<file path="src/rtl/clock_pkg.sv">
// Shared types and default timing for the alarm-clock control path.
// Timing constants assume a 100 MHz clk.
// Button FSM state encoding lives here so every button block agrees on it.
package clock_pkg;

  typedef enum logic [1:0] {
    IDLE   = 2'd0,
    DELAY  = 2'd1,
    REPEAT = 2'd2
  } state_t;

  localparam int CLK_HZ             = 100_000_000;
  localparam int DEBOUNCE_CYCLES_DFLT = CLK_HZ / 100;  // 10 ms
  localparam int REPEAT_DELAY_DFLT    = CLK_HZ / 2;    // 500 ms
  localparam int REPEAT_PERIOD_DFLT   = CLK_HZ / 5;    // 200 ms

  function automatic int max_int(input int a, input int b);
    return (a > b) ? a : b;
  endfunction

endpackage

</file>
<file path="src/rtl/debouncer.sv">
// Synchronizes one raw button and debounces it by stable time into a clean level.
// Latency: level follows a clean input change 2+DEBOUNCE_CYCLES edges after first sample.
// Backpressure: none; level is a continuous registered signal.
module debouncer
  import clock_pkg::*;
#(
  parameter int DEBOUNCE_CYCLES = DEBOUNCE_CYCLES_DFLT
) (
  input  logic clk,
  input  logic rst,
  input  logic btn_in,
  output logic level
);

  localparam int DW = $clog2(DEBOUNCE_CYCLES) + 1;
  localparam logic [DW-1:0] DEB_TC = DW'(DEBOUNCE_CYCLES - 1);

  logic          sync_a;
  logic          s;
  logic [DW-1:0] dcnt;

  // Two-flop synchronizer for the asynchronous button input.
  always_ff @(posedge clk or posedge rst) begin
    if (rst) begin
      sync_a <= 1'b0;
      s      <= 1'b0;
    end else begin
      sync_a <= btn_in;
      s      <= sync_a;
    end
  end

  // Flip the level only after the input has disagreed with it for the full stable time.
  always_ff @(posedge clk or posedge rst) begin
    if (rst) begin
      level <= 1'b0;
      dcnt  <= '0;
    end else if (s == level) begin
      dcnt <= '0;
    end else if (dcnt == DEB_TC) begin
      level <= s;
      dcnt  <= '0;
    end else begin
      dcnt <= dcnt + 1'b1;
    end
  end

endmodule

</file>
<file path="src/rtl/button_pulser.sv">
// Turns a raw push-button into one pulse per press plus optional auto-repeat pulses.
// Latency: pulse follows edge 3+DEBOUNCE_CYCLES after the first high sample of a clean press.
// Backpressure: none; pulse is a single-cycle strobe the consumer must take as it comes.
module button_pulser
  import clock_pkg::*;
#(
  parameter int DEBOUNCE_CYCLES = DEBOUNCE_CYCLES_DFLT,
  parameter int REPEAT_DELAY    = REPEAT_DELAY_DFLT,
  parameter int REPEAT_PERIOD   = REPEAT_PERIOD_DFLT
) (
  input  logic clk,
  input  logic rst,
  input  logic btn_in,
  output logic pulse,
  output logic held
);

  localparam int RW = $clog2(max_int(REPEAT_DELAY, REPEAT_PERIOD)) + 1;
  // REPEAT_DELAY of 0 never enters DELAY, so its terminal count is a don't-care.
  localparam logic [RW-1:0] DELAY_TC  = RW'((REPEAT_DELAY > 0) ? REPEAT_DELAY - 1 : 0);
  localparam logic [RW-1:0] PERIOD_TC = RW'(REPEAT_PERIOD - 1);

  logic          level;
  logic          level_q;
  state_t        state;
  logic [RW-1:0] rcnt;

  debouncer #(
    .DEBOUNCE_CYCLES(DEBOUNCE_CYCLES)
  ) u_debouncer (
    .clk   (clk),
    .rst   (rst),
    .btn_in(btn_in),
    .level (level)
  );

  // The debounced level is already a flop, so it is exposed directly.
  assign held = level;

  // Press/repeat FSM; release is checked first so it beats a coincident repeat.
  always_ff @(posedge clk or posedge rst) begin
    if (rst) begin
      state   <= IDLE;
      rcnt    <= '0;
      pulse   <= 1'b0;
      level_q <= 1'b0;
    end else begin
      level_q <= level;
      pulse   <= 1'b0;
      if (!level) begin
        state <= IDLE;
        rcnt  <= '0;
      end else begin
        case (state)
          IDLE: begin
            // Only a rising level fires; a long hold with repeat disabled stays quiet here.
            if (!level_q) begin
              pulse <= 1'b1;
              rcnt  <= '0;
              state <= (REPEAT_DELAY > 0) ? DELAY : IDLE;
            end
          end
          DELAY: begin
            if (rcnt == DELAY_TC) begin
              pulse <= 1'b1;
              rcnt  <= '0;
              state <= REPEAT;
            end else begin
              rcnt <= rcnt + 1'b1;
            end
          end
          REPEAT: begin
            if (rcnt == PERIOD_TC) begin
              pulse <= 1'b1;
              rcnt  <= '0;
            end else begin
              rcnt <= rcnt + 1'b1;
            end
          end
          default: begin
            state <= IDLE;
            rcnt  <= '0;
          end
        endcase
      end
    end
  end

endmodule

</file>
<file path="config.mk">
export PLATFORM = ihp-sg13g2
export DESIGN_NAME = button_pulser
export DESIGN_NICKNAME = d
export VERILOG_FILES = /design/src/rtl/clock_pkg.sv /design/src/rtl/debouncer.sv /design/src/rtl/button_pulser.sv
export SDC_FILE = /design/constraint.sdc
export NUM_CORES = 1
export LEC_CHECK = 0
export BUFFER_PORTS_ARGS = -buffer_cell sg13g2_buf_2
export CAP_MARGIN = 20
export CORE_ASPECT_RATIO = 0.7
export CORE_MARGIN = 35
export CORE_UTILIZATION = 53
export CTS_CLUSTER_SIZE = 8
export DETAILED_ROUTE_END_ITERATION = 10
export HOLD_SLACK_MARGIN = 0.12
export PLACE_DENSITY = 0.73
export SLEW_MARGIN = 20
export SYNTH_ARGS = -nofsm -noshare
export SYNTH_HDL_FRONTEND = slang
export SYNTH_SLANG_ARGS = --single-unit
</file>
<file path="constraint.sdc">
create_clock -name clk -period 1.5 [get_ports clk]
set_input_delay 0.075 -clock clk [delete_from_list [all_inputs] [get_ports clk]]
set_output_delay 0.075 -clock clk [all_outputs]
set_load 0.05 [all_outputs]
</file>
==> Word-level counts from Yosys, hierarchy flattened <==
Cells that the tools add are included.
{ "word_totals": {"ff_bits": 55, "latch_bits": 0, "ram_bits": 0, "mem_bits_ro": 0, "inputBits": 3, "out_inout_bits": 2, "word_cells": 39, "mem_count": 0} }
{ "op_classes": {"n_addsub": 2, "n_mul": 0, "div": 0, "n_lt_le_gt_ge": 0, "n_eq_ne": 9, "shift": 0, "muxes": 16, "n_bitwise": 1, "n_reduce_logical": 3} }
{ "ops": {"columns": ["cell", "n"], "rows": [
  ["2-to-1 mux 27 bit", 4],
  ["case mux 27 bit (3 select lines)", 1],
  ["2-to-1 mux 21 bit", 2],
  ["adder 27 x 1 -> 27 bit (second input constant)", 1],
  ["equality test 27 x 25 -> 1 bit (second input constant)", 1],
  ["equality test 27 x 26 -> 1 bit (second input constant)", 1],
  ["adder 21 x 1 -> 21 bit (second input constant)", 1],
  ["equality test 21 x 20 -> 1 bit (second input constant)", 1],
  ["2-to-1 mux 2 bit", 3],
  ["!= test 3 bit (second input constant)", 2],
  ["case mux 2 bit (3 select lines)", 1],
  ["2-to-1 mux 1 bit", 4],
  ["case mux 1 bit (3 select lines)", 1],
  ["AND reduction 3 bit", 1],
  ["equality test 2 x 1 -> 1 bit (second input constant)", 1],
  ["equality test 2 bit (second input constant)", 1],
  ["zero test 2 bit", 1],
  ["!= test 2 bit (second input constant)", 1],
  ["AND reduction 2 bit", 1],
  ["equality test 1 bit", 1],
  ["NOT 1 bit", 1]
]} }

==> Longest topological paths before layout <==
Gate-level depths: netlist of the first run.
{ "logic_depth": {"ltp_word": 4, "depth_mapped": 7} }

==> Modules after synthesis <==
Synthesis of the first run repeated with hierarchy kept, for this count alone.
{ "hier_totals": {"cells_unflattened": 310, "area_unflattened_um2": 5258.1} }
{ "by_module_without_submodules": {"columns": ["mod", "n_inst", "cells_per_inst", "area_each_um2", "seq_area_each_um2"], "rows": [
  ["button_pulser", 1, 192, 3128.0, 1518.7],
  ["debouncer", 1, 118, 2130.1, 1175.7]
]} }

==> Worst setup path after synthesis of the first run <==
OpenSTA, ideal clock, no wires.
{ "synth_path": {"path_kind": "register to register", "startpoint": "register u_debouncer.level", "endpoint": "register rcnt[17]", "arrival_time_ns": 1.095, "required_ns": 1.369, "path_slack_ns": 0.274, "stages_incl_launch_ff": 7, "n_path_buf": 1, "synth_period_minus_slack_ns": 1.226, "cell_sequence": "dfrbpq_1 > nor2b_1 > a21o_1 > buf_2 > nor4_1 > xnor2_1 > nor3_1"} }
{ "synth_via": {"elab_chain_cells": 1} }
{ "synth_rtl": {"columns": ["item", "line", "source"], "rows": [
  ["start, declared", "debouncer.sv:12", "output logic level"],
  ["start signal, assigned", "debouncer.sv:41", "level <= s;"],
  ["!= test 3 bit (no line) or 2-to-1 mux 27 bit (tied branches)", null, null],
  ["end signal, assigned", "button_pulser.sv:69", "rcnt <= rcnt + 1'b1;"],
  ["end signal, assigned", "button_pulser.sv:77", "rcnt <= rcnt + 1'b1;"],
  ["end, declared", "button_pulser.sv:26", "logic [RW-1:0] rcnt;"]
]} }
Parallel ways exist; a longest one is shown, timed or not.
A chain may end at the register's enable or synchronous reset.

==> Worst setup path after layout of the first run <==
{ "layout_path": {"startpoint": "register rcnt[7]", "endpoint": "register pulse"} }
{ "layout_via": {"elab_chain_cells": 4} }
{ "layout_rtl": {"columns": ["item", "line", "source"], "rows": [
  ["equality test 27 x 25 -> 1 bit or equality test 27 x 26 -> 1 bit (tied branches)", "button_pulser.sv:73, button_pulser.sv:64", null],
  ["2-to-1 mux 1 bit, on equally long branches", "button_pulser.sv:73, button_pulser.sv:64", null],
  ["case mux 1 bit (3 select lines) *", "button_pulser.sv:54", "case (state)"],
  ["2-to-1 mux 1 bit *", "button_pulser.sv:50", "if (!level) begin"],
  ["end signal, assigned", "button_pulser.sv:49", "pulse <= 1'b0;"],
  ["end signal, assigned", "button_pulser.sv:58", "pulse <= 1'b1;"],
  ["end signal, assigned", "button_pulser.sv:74", "pulse <= 1'b1;"],
  ["end, declared", "button_pulser.sv:14", "output logic pulse,"]
]} }
Mark *: on every way between the ends. The rest lies on a longest branch, timed or not.

==> impl_metrics.json, run 1 <==
{
  "overflow": 0,
  "peakVddDrop_uv": 4230,
  "maxSlewViolCount": 0,
  "antenna_left": 0,
  "htree_levels": 3,
  "pin_count": 5,
  "cts_tree": "done",
  "synth_area_um2": 5220,
  "start_kind": "register",
  "max_slew_margin_pct": 88.7,
  "cp_data_arrival_time_ps": 1550,
  "setup_viol": 0,
  "clockPowerShare_pct": 20.4,
  "drive_gt1_share_pct": 7.40,
  "final.period_utilization_pct": 95.1,
  "die_w_um": 189,
  "drt_iter0_markers": 132,
  "cp-end-kind": "register",
  "vias_per_cell": 6.52,
  "p_sw_share_pct": 13.1,
  "pre_cts_slack_ps": 51.9,
  "metal4_length_um": 112,
  "die_area_um2": 28900,
  "synthCells": 300,
  "wl_metal2_um": 3740,
  "hpwlAfterDp_um": 5930,
  "fp.dieH_um": 153,
  "numCtsBuffers": 9,
  "finClkSkew_ps": 4.54,
  "clock_sinks": 55,
  "required_ps": 1620,
  "dr.pass1.iters": 4,
  "fanout_violations": 0,
  "p_sw_mw": 0.335,
  "finish.utilization_pct": 59.7,
  "tns_ps": 0,
  "p_int_mw": 2.22,
  "clk_pin_slew_worst_paths_ps": 50,
  "multiInputGateArea_um2": 2380,
  "crit_chain": "nor4_1, and4_1, nand4_1, buf_1, o21ai_1, and3_1",
  "ys_seq_area_share_pct": 51.6,
  "grt_max_degree": 9,
  "start_util_pct": 55.5,
  "yosys.area.top_type": "dfrbpq_1",
  "synthToLayoutAreaGrowth_pct": 7.50,
  "placedInstanceArea_um2": 5420,
  "synth_area_per_cell_um2": 17.4,
  "pwr-share-comb_pct": 1.7,
  "clkLatencyLatePin_ps": 240,
  "core_area_um2": 9410,
  "wirelength_um": 7890,
  "powerDensity_nw_per_um2": 455,
  "gp_congestion": 0.476,
  "max_freq_mhz": 701,
  "drc_errors": 0,
  "hp-class": "register to register",
  "cts_root_buf": "buf_4",
  "synth-seq-cells": 55,
  "stdcell_area_um2": 5620,
  "yosysWarnings": 1,
  "grt_pass1_vias": 2267,
  "worst_pin_slew_ps": 283,
  "fin_ws_ps": 74.0,
  "syn_nets": 303,
  "nFillCells": 493,
  "status": "finished clean",
  "p_seq_share_pct": 77.8,
  "hold_slack_ps": 197,
  "synth_cell_types": 29,
  "rows": 21,
  "power.leakage_nw": 256,
  "slowest_delay_ps": 250,
  "port_buffers": 4,
  "diodes": 0,
  "worstPathMaxFanout": 7,
  "wire_per_inst_um": 23.3,
  "crit_type": "register to register",
  "grt_pass1_wl_um": 12800,
  "metal3_length_um": 4010,
  "grt_usage_pct": 3.72,
  "clockBufferDepth": 2,
  "tapCellCount": 0,
  "fin_nets": 342,
  "grt_antenna_before_repair": 0,
  "cpMaxStageDelayCell": "dfrbpq_1",
  "drv_cap": 0,
  "rsz0062_at_grt": "no",
  "regArea_um2": 2690,
  "fin_crit_ps": 1430,
  "vias": 2203,
  "hold_viol_final": 0,
  "synthTopCellsByArea": "dfrbpq_1 52%, nor2_1 6.4%, xnor2_1 6.1%",
  "netlist.area_leader.share_pct": 51.6
}
-- per-layer routing --
metal   share of wire (%)  global-route usage, %  vias to the layer above
Metal2                 47                   7.68                      998
Metal3                 51                   7.21                       35
Metal1                  -                      -                     1168
Metal4                1.4                      0                        2
Metal5               0.38                      0                        -
-- cell families after synthesis --
kind of cell    synth area share [%]
mux                             1.39
compound gates                  3.20
buf+inv                         2.81
xor+xnor                        11.7
simple gates                    29.4
flops                           51.6
-- sequential cells by signal, summed over array words and instances (netlist names) --
name                count
u_debouncer.s           1
pulse                   1
state                   2
u_debouncer.level       1
u_debouncer.sync_a      1
rcnt                   27
u_debouncer.dcnt       21
level_q                 1
-- final cells by class --
cell class,count,share of cell area [%]
Multi-Input combinational cell,224,42.4
Clock inverter,1,0.0969
Inverter,12,1.16
Sequential cell,55,48.0
Timing Repair Buffer,37,6.01
Clock buffer,9,2.33
-- power by group through the flow --
| stage | registers, mW | clock network (mW) | logic, mW |
|---|---|---|---|
| final | 1.99 | 0.522 | 0.0442 |
| after global routing | 1.99 | 0.580 | 0.0489 |
| after CTS | 1.99 | 0.540 | 0.0450 |
| after detailed placement | 2.02 | 0 | 0.0429 |
| after global placement | 2.02 | 0 | 0.0428 |
| after floorplan | 2.02 | 0 | 0.0243 |
-- cells in the final DEF, fill, tap and decap left out --
master / n
nor2_1: 46
buf_4: 11
dfrbpq_1: 55
nand2_1: 18
a221oi_1: 3
nand3_1: 15
buf_1: 25
nor2b_1: 6
nand4_1: 18
nor3_1: 18
o21ai_1: 7
xnor2_1: 22
or2_1: 1
and4_1: 7
inv_1: 13
nor3_2: 1
a21oi_1: 2
a21o_1: 1
mux2_1: 4
dlygate4sd3_1: 1
and3_1: 7
or4_1: 2
buf_2: 7
xor2_1: 20
buf_8: 2
nor4_1: 11
nor4_2: 2
nand2b_1: 3
or3_1: 3
a21oi_2: 2
and2_1: 5
-- stage by stage --
step,std cells,power [mW]
after floorplan,300,2.04
after global placement,324,2.06
after detailed placement,324,2.06
after CTS,335,2.57
after global routing,338,2.61
final,338,2.55
-- path summary, 6_finish.rpt --
check / start / endpoint / slack, ps / depth (start not counted)
max in group asynchronous: rst / u_debouncer.dcnt[18]$_DFF_PP0_ / 980 / 3
worst min-delay path: u_debouncer.sync_a$_DFF_PP0_ / u_debouncer.s$_DFF_PP0_ / 200 / 0
worst max-delay path: rcnt[7]$_DFFE_PP0P_ / pulse$_DFF_PP0_ / 70 / 6
min in group asynchronous: rst / u_debouncer.dcnt[17]$_DFF_PP0_ / 230 / 2
worst min register to register: u_debouncer.sync_a$_DFF_PP0_ / u_debouncer.s$_DFF_PP0_ / 200 / 0
worst max register to register: rcnt[7]$_DFFE_PP0P_ / pulse$_DFF_PP0_ / 70 / 6
-- worst max-delay path: cells and delay by family (launching register included) --
kind / cells / cell delay (ps)
AO/OA/AOI/OAI: 1 / 90
buffers and inverters: 1 / 140
flip-flops: 1 / 250
AND/OR/NAND/NOR: 4 / 840
-- cell usage after synthesis (all sizes together) --
library cell  count
nand2            18
buf               9
and4              7
nand2b            3
nor2b             6
or2               1
xor2             20
a21oi             4
mux2              4
and3              7
a221oi            3
nand3            15
or4               2
or3               3
o21ai             7
inv              12
nor2             46
nor3             19
and2              5
xnor2            22
a21o              1
nand4            18
nor4             13
dfrbpq           55
-- repair_timing --
item	4_1_cts	5_1_grt
resized for setup	0	0
endpoints found under the hold margin	1	0
setup buffers	0	3
endpoints found under the setup margin	0	17
hold buffers	1	0
(Power assumes the default switching activity.)
==> inputs of run 2 (changes only) <==
--- a/config.mk
+++ b/config.mk
@@ -10,6 +10,7 @@
 export CORE_ASPECT_RATIO = 0.7
 export CORE_MARGIN = 35
 export CORE_UTILIZATION = 53
+export CTS_BUF_LIST = sg13g2_buf_4
 export CTS_CLUSTER_SIZE = 8
 export DETAILED_ROUTE_END_ITERATION = 10
 export HOLD_SLACK_MARGIN = 0.12
==> constraint.sdc (replaced) <==
create_clock -name clk -period 1.75 [get_ports clk]
set_input_delay 0.0875 -clock clk [delete_from_list [all_inputs] [get_ports clk]]
set_output_delay 0.0875 -clock clk [all_outputs]
set_load 0.05 [all_outputs]
==> run 2 against run 1 <==
Effect of this change: hold slack about the same; highest routed layer is now Metal4; setup slack gained 69 ps; critical path type unchanged; largest power group unchanged; combinational power shrank 20%; cell count is 3.8% lower.
==> impl_metrics.json, run 2 (synthesis results as in run 1) <==
{
  "max_slew_margin_pct": 82.6,
  "drive_gt1_share_pct": 5.54,
  "vias": 2198,
  "fin_nets": 329,
  "finClkSkew_ps": 9.47,
  "wl_metal2_um": 3680,
  "p_sw_share_pct": 13.3,
  "rsz0062_at_grt": "no",
  "rows": 21,
  "diodes": 0,
  "crit_type": "register to register",
  "metal4_length_um": 161,
  "cts_root_buf": "buf_4",
  "maxSlewViolCount": 0,
  "top_regs": "rcnt x27, u_debouncer.dcnt x21, state x2",
  "drc_errors": 0,
  "cp-end-kind": "register",
  "clockBufferDepth": 2,
  "cts_tree": "done",
  "worst_pin_slew_ps": 437,
  "grt_pass1_vias": 2221,
  "p_int_mw": 1.90,
  "cts_resized": 0,
  "start_util_pct": 55.5,
  "r2r_setup_slack_ps": 140,
  "fin_crit_ps": 1610,
  "max_freq_mhz": 622,
  "powerDensity_nw_per_um2": 400,
  "postCtsSetupBuffers": 0,
  "port_buffers": 4,
  "dr.pass1.iters": 5,
  "top_register": "rcnt",
  "fp.dieH_um": 153,
  "tns_ps": 0,
  "wirelength_um": 8210,
  "drv_cap": 0,
  "final_common_cell": "dfrbpq_1",
  "p_seq_share_pct": 77.7,
  "hold_viol_final": 0,
  "die_area_um2": 28900,
  "hp-class": "register to register",
  "status": "finished clean",
  "clk_pin_slew_worst_paths_ps": 50,
  "core_area_um2": 9410,
  "fin_ws_ps": 143,
  "pre_cts_slack_ps": 192,
  "clkLatencyLatePin_ps": 250,
  "start_kind": "register",
  "hpwlAfterDp_um": 6200,
  "stdcell_area_um2": 5480,
  "placedInstanceArea_um2": 5310,
  "r2r-start": "rcnt[12]$_DFFE_PP0P_",
  "rr_endpoint": "rcnt[16]$_DFFE_PP0P_",
  "synthToLayoutAreaGrowth_pct": 4.86,
  "cp_data_arrival_time_ps": 1720,
  "pwr-share-comb_pct": 1.6,
  "setup_viol": 0,
  "worstPathMaxFanout": 6,
  "timing.hold.worst_endpoint": "u_debouncer.s$_DFF_PP0_",
  "drt_iter0_markers": 132,
  "grt_max_degree": 9,
  "clockPowerShare_pct": 20.7,
  "antenna_left": 0,
  "wire_per_inst_um": 25.3,
  "grt_usage_pct": 3.82,
  "die_w_um": 189,
  "gp_congestion": 0.480,
  "numCtsBuffers": 9,
  "htree_levels": 3,
  "required_ps": 1860,
  "overflow": 0,
  "metal3_length_um": 4370,
  "fanout_violations": 0,
  "min_from": "u_debouncer.sync_a$_DFF_PP0_",
  "reg2reg_depth": 5,
  "pin_count": 5,
  "grt_antenna_before_repair": 0,
  "power.leakage_nw": 267,
  "p_sw_mw": 0.292,
  "largest_register_ffs": 27,
  "vias_per_cell": 6.76,
  "peakVddDrop_uv": 3700,
  "grt_pass1_wl_um": 13100,
  "holdPathStages": 0,
  "clock_sinks": 55,
  "tapCellCount": 0,
  "final.period_utilization_pct": 91.9,
  "layout_common_cells": "55 x dfrbpq_1, 46 x nor2_1, 22 x xnor2_1",
  "cts.hold.buffers_added": 2
}
==> run 2: cell count changes in the layout (fill, tap and decap cells not counted) <==
cell / previous run / this run
buf_1: 25 / 18
buf_4: 11 / 9
dlygate4sd3_1: 1 / 2
buf_8: 2 / 0
buf_2: 7 / 4
==> run 2: cell type report <==
class,instances,area (um2)
Timing Repair Buffer,24,200
Clock inverter,1,5.44
Fill cell,492,3930
Sequential cell,55,2690
Multi-Input combinational cell,224,2380
Clock buffer,9,131
Inverter,12,65.3
==> run 2: worst max-delay path by stage <==
stage / cells past startpoint / startpoint / end
2_1_floorplan: 1 / rst / level_q$_DFF_PP0_
3_3_place_gp: 5 / rcnt[7]$_DFFE_PP0P_ / rcnt[20]$_DFFE_PP0P_
3_5_place_dp: 5 / rcnt[12]$_DFFE_PP0P_ / rcnt[16]$_DFFE_PP0P_
4_1_cts: 5 / rcnt[12]$_DFFE_PP0P_ / rcnt[16]$_DFFE_PP0P_
5_1_grt: 5 / rcnt[0]$_DFFE_PP0P_ / rcnt[16]$_DFFE_PP0P_
6_report: 5 / rcnt[12]$_DFFE_PP0P_ / rcnt[16]$_DFFE_PP0P_
==> run 2: worst max-delay path, stage by stage (launching register included) <==
cell	delay (ps)
dfrbpq_1	240
or4_1	230
nor4_1	160
nand4_1	270
a221oi_1	450
nor3_1	120
==> run 2: metal layers <==
layer,GRT usage [%],part of all wire [%],vias up
Metal3,7.39,53,41
Metal5,0,0,-
Metal1,-,-,1138
Metal2,7.89,45,1019
Metal4,0,2.0,0
==> run 2: through the flow <==
| stage | hold slack (ps) | power [mW] | util (%) | cells |
|---|---|---|---|---|
| floorplan | 120 | 1.75 | - | 300 |
| global placement | 182 | 1.76 | 56.4 | 313 |
| detailed placement | 182 | 1.76 | 56.4 | 313 |
| CTS | 199 | 2.20 | 58.2 | 325 |
| global route | 204 | 2.24 | 58.2 | 325 |
| finish | 197 | 2.19 | 58.2 | 325 |
==> run 2: power by group through the flow <==
stage	Sequential [mW]	Clock [mW]	Combinational, mW
floorplan	1.73	0	0.0209
global placement	1.73	0	0.0327
detailed placement	1.73	0	0.0330
CTS	1.70	0.466	0.0360
global route	1.70	0.500	0.0395
finish	1.70	0.454	0.0352
==> inputs of run 3 (changes only) <==
--- a/config.mk
+++ b/config.mk
@@ -5,7 +5,7 @@
 export SDC_FILE = /design/constraint.sdc
 export NUM_CORES = 1
 export LEC_CHECK = 0
-export BUFFER_PORTS_ARGS = -buffer_cell sg13g2_buf_2
+export BUFFER_PORTS_ARGS = -buffer_cell sg13g2_buf_4
 export CAP_MARGIN = 20
 export CORE_ASPECT_RATIO = 0.7
 export CORE_MARGIN = 35
@@ -15,6 +15,7 @@
 export DETAILED_ROUTE_END_ITERATION = 10
 export HOLD_SLACK_MARGIN = 0.12
 export PLACE_DENSITY = 0.73
+export SETUP_SLACK_MARGIN = 0.1
 export SLEW_MARGIN = 20
 export SYNTH_ARGS = -nofsm -noshare
 export SYNTH_HDL_FRONTEND = slang
==> run 3 against run 2 <==
Effect of this change: largest power group unchanged; largest cell class unchanged; setup slack improved by 100 ps; clock skew decreased by 1.8 ps; die area unchanged.
==> impl_metrics.json, run 3 (synthesis results as in run 1) <==
{
  "status": "finished clean",
  "worstPathMaxFanout": 5,
  "hold_viol_final": 0,
  "layout_common_cells": "55 x dfrbpq_1, 46 x nor2_1, 22 x xnor2_1",
  "cpMaxStageDelayCell": "a221oi_1",
  "core_area_um2": 9410,
  "r2r-start": "rcnt[1]$_DFFE_PP0P_",
  "grt_pass1_vias": 2262,
  "fin_crit_ps": 1510,
  "cp_data_arrival_time_ps": 1610,
  "final.period_utilization_pct": 86.1,
  "stdcell_area_um2": 5510,
  "grt_antenna_before_repair": 0,
  "hpwlAfterDp_um": 6000,
  "fin_nets": 332,
  "grt_pass1_wl_um": 12800,
  "wire_per_inst_um": 23.8,
  "holdPathStages": 0,
  "htree_levels": 3,
  "clkLatencyLatePin_ps": 230,
  "power.leakage_nw": 263,
  "top_register": "rcnt",
  "top_regs": "rcnt x27, u_debouncer.dcnt x21, state x2",
  "max_freq_mhz": 663,
  "tns_ps": 0,
  "cp-end-kind": "register",
  "fanout_violations": 0,
  "crit_type": "register to register",
  "largest_register_ffs": 27,
  "crit_start": "rcnt[1]$_DFFE_PP0P_",
  "crit_chain": "nand4_1, nor3_1, nand4_1, a221oi_1, nor3_1",
  "slowest_delay_ps": 390,
  "grt_usage_pct": 3.70,
  "required_ps": 1850,
  "regArea_um2": 2690,
  "die_area_um2": 28900,
  "maxSlewViolCount": 0,
  "overflow": 0,
  "drc_errors": 0,
  "vias": 2156,
  "dr.pass1.iters": 4,
  "final_common_cell": "dfrbpq_1",
  "synthToLayoutAreaGrowth_pct": 5.56,
  "drv_cap": 0,
  "nFillCells": 497,
  "setup_viol": 0,
  "gp_congestion": 0.481,
  "finClkSkew_ps": 7.68,
  "rows": 21,
  "start_util_pct": 55.5,
  "numCtsBuffers": 9,
  "peakVddDrop_uv": 2890,
  "drive_gt1_share_pct": 5.79,
  "cts_tree": "done",
  "placedInstanceArea_um2": 5360,
  "hp-class": "register to register",
  "diodes": 0,
  "multiInputGateArea_um2": 2380,
  "tapCellCount": 0,
  "start_kind": "register",
  "clock_sinks": 55,
  "port_buffers": 4,
  "cts_root_buf": "buf_4",
  "grt_max_degree": 9,
  "powerDensity_nw_per_um2": 396,
  "min_from": "u_debouncer.sync_a$_DFF_PP0_",
  "fp.dieH_um": 153,
  "die_w_um": 189,
  "rsz0062_at_grt": "no",
  "max_slew_margin_pct": 85.1,
  "wirelength_um": 7810,
  "clockBufferDepth": 2,
  "postCtsSetupBuffers": 0,
  "worst_pin_slew_ps": 374,
  "pin_count": 5,
  "drt_iter0_markers": 122,
  "vias_per_cell": 6.57,
  "antenna_left": 0,
  "reg2reg_depth": 5,
  "clk_pin_slew_worst_paths_ps": 50
}
[run 3: cell count changes in the layout (fill, tap and decap cells not counted), sizes merged]
cell,delta
dlygate4sd3,-1
buf,+4
[run 3: critical path, delay by kind of cell, from the launching register on]
family	cells	cell delay [ps]
simple gates	4	770
compound gates	1	390
flops	1	230
[run 3: repair_timing]
action,4_1_cts,5_1_grt
hold buffers,1,0
resized for setup,0,0
hold endpoints to repair,1,0
[run 3: path summary, 6_finish.rpt]
check | to | slack [ps]
max | rcnt[24]$_DFFE_PP0P_ | 240
min | u_debouncer.s$_DFF_PP0_ | 200
max reg2reg | rcnt[24]$_DFFE_PP0P_ | 240
min reg2reg | u_debouncer.s$_DFF_PP0_ | 200
max in group asynchronous | state[0]$_DFFE_PP0P_ | 1090
min in group asynchronous | u_debouncer.sync_a$_DFF_PP0_ | 210
[run 3: through the flow]
step	hold slack, ps	utilization [%]	setup WS, ps	std cells	power [mW]
after floorplan	120	-	491	300	1.75
after global placement	181	57.0	326	317	1.76
after detailed placement	182	57.0	316	317	1.76
after CTS	199	58.6	302	328	2.20
after global routing	209	58.6	163	328	2.24
final	199	58.6	243	328	2.18
[run 3: layer usage]
layer,part of all wire [%],GRT usage [%],wire [um],vias to the layer above
Metal4,1.2,0,90,0
Metal1,-,-,-,1145
Metal5,0,0,0,-
Metal3,53,7.18,4100,27
Metal2,46,7.62,3620,984
[run 3: report_power, final]
part | internal (mW) | switching, mW
logic | 0.0117 | 0.0245
registers | 1.70 | 0.00534
clock network | 0.191 | 0.251
[run 3: layout make-up]
type,count,area share [%]
clock buffer,9,2.37
clock inverter,1,0.0987
inverter,12,1.18
multi-input combinational,224,43.2
sequential,55,48.9
timing repair buffer,27,4.28
